`src/rtl/seq_window_detector.sv`:
```
// Detects a programmable 3-bit pattern on the {q2,q1,q0} window of an upstream shift register,
// discarding startup fill samples, with a registered match pulse and a saturating match counter.
module seq_window_detector #(
    parameter logic [2:0]  PATTERN  = 3'b101,
    parameter int unsigned OVERLAP  = 1,
    parameter int unsigned FILL_LEN = 3,
    parameter int unsigned CNT_W    = 4
) (
    input  logic             clk,
    input  logic             rst,
    input  logic             en,
    input  logic             q0,
    input  logic             q1,
    input  logic             q2,
    input  logic             clr,
    output logic             match,
    output logic [CNT_W-1:0] count,
    output logic             sat,
    output logic             armed
);

    typedef enum logic [1:0] {
        FILL  = 2'd0,
        ARMED = 2'd1,
        HOLD  = 2'd2
    } state_t;

    localparam logic [CNT_W-1:0] CNT_MAX   = '1;
    localparam logic [2:0]       FILL_LAST = 3'(FILL_LEN - 1);

    state_t           state;
    logic [2:0]       fill_cnt;
    logic             hold_cnt;
    logic             hit;
    logic [CNT_W-1:0] count_inc;

    // Comparator is gated by state so window contents during FILL never reach the outputs.
    always_comb begin
        hit       = 1'b0;
        count_inc = count;
        if (state == ARMED && en && ({q2, q1, q0} == PATTERN)) begin
            hit = 1'b1;
        end
        if (count != CNT_MAX) begin
            count_inc = count + CNT_W'(1);
        end
    end

    always_ff @(posedge clk) begin
        if (rst) begin
            state    <= FILL;
            fill_cnt <= '0;
            hold_cnt <= 1'b0;
            match    <= 1'b0;
            count    <= '0;
            sat      <= 1'b0;
            armed    <= 1'b0;
        end else begin
            match <= hit;

            if (clr) begin
                count <= '0;
                sat   <= 1'b0;
            end else if (hit) begin
                count <= count_inc;
                sat   <= (count_inc == CNT_MAX);
            end

            if (en) begin
                case (state)
                    FILL: begin
                        fill_cnt <= fill_cnt + 3'd1;
                        if (fill_cnt == FILL_LAST) begin
                            state <= ARMED;
                            armed <= 1'b1;
                        end
                    end
                    ARMED: begin
                        if (hit && OVERLAP == 0) begin
                            state    <= HOLD;
                            hold_cnt <= 1'b0;
                            armed    <= 1'b0;
                        end
                    end
                    HOLD: begin
                        // Second skipped sample wraps hold_cnt back to 0 and re-arms.
                        hold_cnt <= ~hold_cnt;
                        if (hold_cnt) begin
                            state <= ARMED;
                            armed <= 1'b1;
                        end
                    end
                    default: begin
                        state <= FILL;
                        armed <= 1'b0;
                    end
                endcase
            end
        end
    end

endmodule

```
`config.mk`:
```
export PLATFORM = asap7
export DESIGN_NAME = seq_window_detector
export DESIGN_NICKNAME = d
export VERILOG_FILES = /design/src/rtl/seq_window_detector.sv
export SDC_FILE = /design/constraint.sdc
export NUM_CORES = 1
export LEC_CHECK = 0
export BUFFER_PORTS_ARGS = -buffer_cell BUFx4_ASAP7_75t_R
export CORE_AREA = 2 2 6.1 6.3
export CORNER = BC
export DETAILED_ROUTE_END_ITERATION = 7
export DIE_AREA = 0 0 8.1 8.3
export PLACE_DENSITY = 0.68
export SYNTH_ARGS = -nofsm -noshare
export SYNTH_HDL_FRONTEND = slang
export SYNTH_SLANG_ARGS = --single-unit
```
`constraint.sdc`:
```
# times in ps, capacitances in fF
create_clock -name clk -period 160 [get_ports clk]
set_clock_uncertainty 15 [all_clocks]
set_input_delay 0 -clock clk [delete_from_list [all_inputs] [get_ports clk]]
set_output_delay 0 -clock clk [all_outputs]
set_load 10 [all_outputs]
```
==> results of run 1 <==
[final timing paths]
| path | cells past startpoint | slack [ps] | startpoint | endpoint |
|---|---|---|---|---|
| max | 4 | 3 | armed$_SDFFE_PP0P_ | count[1]$_SDFFE_PP0P_ |
| min reg2reg | 2 | 33 | fill_cnt[1]$_SDFFE_PP0P_ | fill_cnt[1]$_SDFFE_PP0P_ |
| max reg2reg | 4 | 3 | armed$_SDFFE_PP0P_ | count[1]$_SDFFE_PP0P_ |
| min | 5 | 1 | clr | count[3]$_SDFFE_PP0P_ |
[per-layer routing]
layer | share of wire | up-vias | GRT usage | routed length (µm)
M7 | 0 | - | 0 | 0
M6 | 0 | 0 | 0 | 0
M5 | 0.060 | 0 | 0.00747 | 8
M4 | 0.11 | 10 | 0.0252 | 14
M3 | 0.42 | 20 | 0.0436 | 56
M2 | 0.41 | 248 | 0.0541 | 54
M1 | - | 229 | - | -
[registers in the layout (all words and copies together) (netlist names)]
signal and cells:
match 1, sat 1, fill_cnt 3, armed 1
count 4
[where the power goes]
part,total [mW],switching [mW],internal [mW]
logic,0.0294,0.0114,0.0181
clock network,0.0754,0.0353,0.0401
registers,0.0998,0.00181,0.0980
total,0.205,0.0485,0.156
[through the flow]
step,total power [mW],setup slack (ps),std cells
6_report,0.205,3.32,112
3_3_place_gp,0.128,3.53,99
5_1_grt,0.210,0.577,112
4_1_cts,0.205,2.23,111
2_1_floorplan,0.117,-1.77,53
3_5_place_dp,0.128,0.836,99
[repair_timing]
item,CTS,global route
hold endpoints to repair,10,1
hold buffers,8,1
setup endpoints to repair,0,1
[logic make-up after synthesis]
logic type	after synthesis	share of synthesized area
DFF	10	0.426
and+or+nand+nor	21	0.298
AOI/OAI and AO/OA	7	0.123
buffers and inverters	13	0.106
xor gates and xnor gates	2	0.0468
[worst min-delay path, cell delays in order]
cell	delay, ps
BUFx2	10
BUFx2	11
BUFx4	16
BUFx2	13
AOI211x1	7
[layout make-up]
class	instances	area [µm²]
clock buffer	4	0.335
fill	86	5.83
inverter	10	0.452
multi-input combinational	30	3.21
sequential	10	2.92
tap	30	0.875
timing repair buffer	28	2.57
[Yosys cell counts, drive strengths merged]
master / instances
NOR2: 4
AOI211: 1
OA211: 2
BUF: 3
AND2: 3
XOR2: 2
NAND2: 4
OAI21: 2
OR4: 3
NOR3: 1
DFFHQN: 10
AND4: 1
OA21: 2
OR5: 1
INV: 10
AND3: 2
OR3: 2
==> flow_summary.toml, run 1 <==
[synth]
syn_nets = 60
synth_top_area_frac = 0.426
ys_warn_count = 1
yosysTopAreaCell = "DFFHQNx1"
ys_ff_latch = 10
synth_area_um2 = 6.85
synthCells = 53
seq_area_frac_synth = 0.426
avgSynthCellArea_um2 = 0.129
synth.distinct_cells = 19
synth.area.top_cells = "DFFHQNx1, INVx1, NAND2x1"

[cells_and_area]
final_util = 0.640
layout_commonest_cell = "BUFx4"
layout_common_cells = "BUFx4, BUFx2, DFFHQNx1"
syn2layout_area_growth_pct = 51.1
drive_above_1_share = 0.549
finalInstanceArea_um2 = 10.4
nets = 90
n_antenna_cell = 0

[clock_tree]
cts-root-buf = "BUFx2"
postCtsSetupBuffers = 0
tritoncts = "built"
cts_buffer_depth = 2
clock-sinks = 10
clock_latency_ps = 30
cts.repair.resized = 0
clk_pin_slew_ps = 15
cts_max_level = 1
numCtsBuffers = 3

[global_route]
grt_max_degree = 8
grt_pass1_vias = 504
grt_pass1_wl_um = 220
overflow = 0
track_usage = 0.0263

[timing]
hold_viol = 0
final-setup-viol-count = 0
tns_ps = 0
report.final.slew_viol_count = 0
fin_crit_ps = 157
whs_ps = 1.46
period_share = 0.979
relSlewSlack = 0.883
max_freq_ghz = 6.38
worst_slew_pin_slew_ps = 37.5
rsz0062_at_grt = "no"

[routing]
drt-total-wl_um = 133
viasPerCell = 4.53
drc = 0
drt_iter0_markers = 20
wl_per_cell_um = 1.19
vias = 507
ant_nets = 0
drtPass1Iterations = 2

[placed_design]
hpwl_um = 106
placed_area_um2 = 9.36
numPortBuffers = 13
gp_congestion = 0.482

[flow_run]
drv_cap = 0

[min_path]
hp-class = "primary input to flop"

[critical_path]
crit_path_cell_trace = "OR4x1 -> BUFx6f -> OR4x2 -> AND3x1"
end_kind = "flop"
required_ps = 173
worst-endpoint-arrival_ps = 169
criticalPathCategory = "flop to flop"
cp_num_buf_inv = 1
crit_family = "simple AND/OR/NAND/NOR gates"
crit_fanout = 7
worstSetupStartpointType = "flop"
critPathMaxStageDelay_ps = 39
cpMaxStageDelayCell = "DFFHQNx1"

[floorplan]
die-height_um = 8.30
placementRows = 15
io_pins = 14
initial_utilization = 0.423
dieArea_um2 = 67.2
core_um2 = 16.2
die_w_um = 8.10

[pwr]
leakage_nw = 6.70
ir_drop_v = 0.00916
p_per_area_nw_per_um2 = 19800

[outcome]
status = "finished clean"
No activity file was read; power rests on OpenSTA's default activity.
==> run 2, diff against run 1 <==
--- a/config.mk
+++ b/config.mk
@@ -10,7 +10,8 @@
 export CORNER = BC
 export DETAILED_ROUTE_END_ITERATION = 7
 export DIE_AREA = 0 0 8.1 8.3
-export PLACE_DENSITY = 0.68
+export PLACE_DENSITY = 0.65
+export RECOVER_POWER = 100
 export SYNTH_ARGS = -nofsm -noshare
 export SYNTH_HDL_FRONTEND = slang
 export SYNTH_SLANG_ARGS = --single-unit
==> constraint.sdc (replaced) <==
# times in ps, capacitances in fF
create_clock -name clk -period 170 [get_ports clk]
set_clock_uncertainty 15 [all_clocks]
set_input_delay 0 -clock clk [delete_from_list [all_inputs] [get_ports clk]]
set_output_delay 0 -clock clk [all_outputs]
set_load 10 [all_outputs]
==> flow_summary.toml, run 2 (synthesis gave the netlist of run 1 again) <==
[cells_and_area]
finalInstanceArea_um2 = 9.37
instances_no_fill = 104
nets = 83
drive_above_1_share = 0.486
n_fill_cell = 109
largest_register_ffs = 4
seqCellArea_um2 = 2.92
top_register = "count"
n_antenna_cell = 0
layout_common_cells = "BUFx2, INVx1, DFFHQNx1"
top_regs = "count x4, fill_cnt x3"
syn2layout_area_growth_pct = 36.8
layout_commonest_cell = "BUFx2"
multi_input_area_um2 = 3.21

[timing]
period_share = 0.942
tns_ps = 0
final-setup-viol-count = 0
rsz0062_at_grt = "no"
relSlewSlack = 0.843
worst_slew_pin_slew_ps = 50.1
hold_viol = 0
fin_crit_ps = 160
report.final.slew_viol_count = 0
max_freq_ghz = 6.24

[clock_tree]
cts-root-buf = "BUFx2"
cts.repair.resized = 0
tritoncts = "built"
cts_max_level = 1
numCtsBuffers = 3
clock_latency_ps = 28
clk_pin_slew_ps = 13
clock-sinks = 10
cts_buffer_depth = 2

[routing]
dr_wl_m4_um = 12
drt-total-wl_um = 126
drc = 0
drt_iter0_markers = 11
drt-m2-wl_um = 49
wl_m3_um = 52
vias = 508
ant_nets = 0
wl_per_cell_um = 1.21
drtPass1Iterations = 2
viasPerCell = 4.88

[placed_design]
placed_area_um2 = 8.85
hpwl_um = 100
dp.cells = 94
gp_congestion = 0.489
numPortBuffers = 13

[global_route]
grt_pass1_wl_um = 216
track_usage = 0.0257
grt_pass1_vias = 511
overflow = 0
grt_max_degree = 9

[critical_path]
criticalPathCategory = "flop to flop"
crit_fanout = 8
end_kind = "flop"
required_ps = 181
worst-endpoint-arrival_ps = 171
reg2reg_slack_ps = 10
worstSetupStartpointType = "flop"

[floorplan]
core_um2 = 16.2
placementRows = 15
die_w_um = 8.10
io_pins = 14
initial_utilization = 0.423
dieArea_um2 = 67.2
die-height_um = 8.30

[pwr]
p_per_area_nw_per_um2 = 18200
leakage_nw = 5.48
ir_drop_v = 0.00337

[min_path]
hp-class = "primary input to flop"

[flow_run]
drv_cap = 0

[outcome]
status = "finished clean"
[run 2: cell count changes in the layout (fill, tap and decap cells not counted), sizes merged]
cell / change
BUF: -8
[run 2: worst paths after layout]
kind                                                  to                     start  depth (start not counted)
worst max-delay path               count[1]$_SDFFE_PP0P_        armed$_SDFFE_PP0P_                          4
worst min-delay path                  armed$_SDFFE_PP0P_                        en                          4
worst max register to register     count[1]$_SDFFE_PP0P_        armed$_SDFFE_PP0P_                          4
worst min register to register  fill_cnt[1]$_SDFFE_PP0P_  fill_cnt[1]$_SDFFE_PP0P_                          2
[run 2: worst max-delay path: stages (launching register included)]
cell	delay (ps)
DFFHQNx1	43
OR4x1	32
BUFx3	22
OR4x2	32
AND3x1	13
[run 2: final cells by class]
type	count	share of cell area
Clock buffer	3	0.0233
Inverter	10	0.0467
Multi-Input combinational cell	30	0.342
Sequential cell	10	0.311
Tap cell	30	0.0933
Timing Repair Buffer	21	0.184
[run 2: repair_timing]
action,4_1_cts,5_1_grt
setup endpoints to repair,0,0
setup buffers,0,0
hold endpoints to repair,10,0
hold buffers,7,0
[run 2: routing by layer]
metal  part of all wire  vias to the layer above  track usage
M1                    -                      214            -
M2                 0.39                      257       0.0477
M3                 0.41                       24       0.0441
M4                0.095                       13       0.0174
M5                0.095                        0       0.0187
M6                    0                        0            0
M7                    0                        -            0
[run 2: per-stage QoR]
step / utilization / setup WS [ps] / hold slack, ps / power [mW]
6_report: 0.579 / 9.80 / 2.12 / 0.170
5_1_grt: 0.579 / 6.45 / 1.86 / 0.175
4_1_cts: 0.592 / 10.0 / 1.85 / 0.171
3_5_place_dp: 0.547 / 8.86 / -1.21 / 0.118
3_3_place_gp: 0.547 / 11.9 / -0.839 / 0.118
2_1_floorplan: - / 4.26 / -19.7 / 0.110
[run 2: where the power goes]
group / internal (mW) / switching, mW / total, mW
Sequential: 0.0924 / 0.00294 / 0.0954
Combinational: 0.0130 / 0.00864 / 0.0216
Clock: 0.0238 / 0.0295 / 0.0533
==> run 3, diff against run 2 <==
--- a/config.mk
+++ b/config.mk
@@ -6,11 +6,14 @@
 export NUM_CORES = 1
 export LEC_CHECK = 0
 export BUFFER_PORTS_ARGS = -buffer_cell BUFx4_ASAP7_75t_R
-export CORE_AREA = 2 2 6.1 6.3
+export CELL_PAD_IN_SITES_DETAIL_PLACEMENT = 1
+export CELL_PAD_IN_SITES_GLOBAL_PLACEMENT = 1
+export CORE_MARGIN = 2
+export CORE_UTILIZATION = 38
 export CORNER = BC
 export DETAILED_ROUTE_END_ITERATION = 7
-export DIE_AREA = 0 0 8.1 8.3
-export PLACE_DENSITY = 0.65
+export GPL_ROUTABILITY_DRIVEN = 1
+export PLACE_DENSITY = 0.75
 export RECOVER_POWER = 100
 export SYNTH_ARGS = -nofsm -noshare
 export SYNTH_HDL_FRONTEND = slang
==> flow_summary.toml, run 3 (synthesis gave the netlist of run 1 again) <==
[clock_tree]
cts_max_level = 1
cts-root-buf = "BUFx2"
clk_pin_slew_ps = 13
clock_latency_ps = 28
clock-sinks = 10
tritoncts = "built"
postCtsSetupBuffers = 0
numCtsBuffers = 3
cts.repair.resized = 0
ctsHoldBuffers = 7
cts_buffer_depth = 2

[routing]
drt-total-wl_um = 142
viasPerCell = 4.79
drt_iter0_markers = 17
wl_per_cell_um = 1.37
drc = 0
vias = 498
ant_nets = 0
drtPass1Iterations = 2

[placed_design]
numPortBuffers = 13
pre_cts_ws_ps = 7.82
gp_congestion = 0.481
hpwl_um = 116

[floorplan]
die-height_um = 8.25
die_w_um = 8.25
initial_utilization = 0.407
placementRows = 15
dieArea_um2 = 68.0
core_um2 = 16.8
io_pins = 14

[cells_and_area]
layout_common_cells = "BUFx2, INVx1, DFFHQNx1"
n_antenna_cell = 0
layout_commonest_cell = "BUFx2"
final_util = 0.556
drive_above_1_share = 0.486
largest_register_ffs = 4
syn2layout_area_growth_pct = 36.6
nets = 83
top_regs = "count x4, fill_cnt x3"
top_register = "count"

[timing]
tns_ps = 0
fin_crit_ps = 161
period_share = 0.945
hold_viol = 0
worst_slack_ps = 9.29
max_freq_ghz = 6.22
worst_slew_pin_slew_ps = 49.8
relSlewSlack = 0.844
rsz0062_at_grt = "no"
report.final.slew_viol_count = 0
final-setup-viol-count = 0

[critical_path]
worstSetupStartpointType = "flop"
reg2reg_slack_ps = 9
end_kind = "flop"
r2r_start = "armed$_SDFFE_PP0P_"
criticalPathCategory = "flop to flop"
reg2reg_to = "count[3]$_SDFFE_PP0P_"
worst-endpoint-arrival_ps = 168
required_ps = 177
r2r_cells = 4
crit_fanout = 5

[global_route]
overflow = 0
grt_pass1_vias = 519
grt_pass1_wl_um = 241
track_usage = 0.0269
grt_max_degree = 8

[pwr]
ir_drop_v = 0.00450
p_per_area_nw_per_um2 = 18100
leakage_nw = 5.43

[min_path]
hold_start = "en"
whs_path_depth = 4
min_to = "armed$_SDFFE_PP0P_"
hp-class = "primary input to flop"

[flow_run]
drv_cap = 0

[outcome]
status = "finished clean"
-- run 3: metal layers --
layer	vias up	global-route usage	part of all wire	wire [µm]
M1	214	-	-	-
M2	254	0.0612	0.45	64
M3	25	0.0456	0.42	59
M4	5	0.0121	0.092	13
M5	0	0.0135	0.021	3
M6	0	0	0	0
M7	-	0	0	0
-- run 3: worst max-delay path, stage by stage, from the launching register on --
cell and delay (ps):
DFFHQNx1 43, OR4x1 37, OR4x2 35, AOI211x1 10, BUFx2 15
-- run 3: per-stage QoR --
stage / instance area, µm² / total power, mW / std cells / hold WS (ps)
detailed placement: 8.85 / 0.118 / 94 / -1.28
finish: 9.36 / 0.169 / 104 / 3.09
global route: 9.36 / 0.173 / 104 / 2.57
CTS: 9.58 / 0.170 / 104 / 2.69
floorplan: 6.85 / 0.110 / 53 / -19.7
global placement: 8.85 / 0.118 / 94 / -1.13
-- run 3: area by class of cell --
class                           instances  area, µm²
Timing Repair Buffer                   21       1.71
Inverter                               10      0.437
Tap cell                               30      0.875
Multi-Input combinational cell         30       3.21
Sequential cell                        10       2.92
Fill cell                             130       7.48
Clock buffer                            3      0.219
-- run 3: power by group --
group	total, mW	switching [mW]	internal, mW
clock	0.0520	0.0283	0.0238
combinational	0.0218	0.00886	0.0130
sequential	0.0955	0.00299	0.0925
total	0.169	0.0401	0.129
-- run 3: how the worst max path moves through the flow --
stage,startpoint,to,slack (ps)
floorplan,armed$_SDFFE_PP0P_,count[2]$_SDFFE_PP0P_,4
global placement,armed$_SDFFE_PP0P_,count[2]$_SDFFE_PP0P_,10
detailed placement,armed$_SDFFE_PP0P_,count[2]$_SDFFE_PP0P_,8
CTS,armed$_SDFFE_PP0P_,count[3]$_SDFFE_PP0P_,9
global route,armed$_SDFFE_PP0P_,count[3]$_SDFFE_PP0P_,4
finish,armed$_SDFFE_PP0P_,count[3]$_SDFFE_PP0P_,9
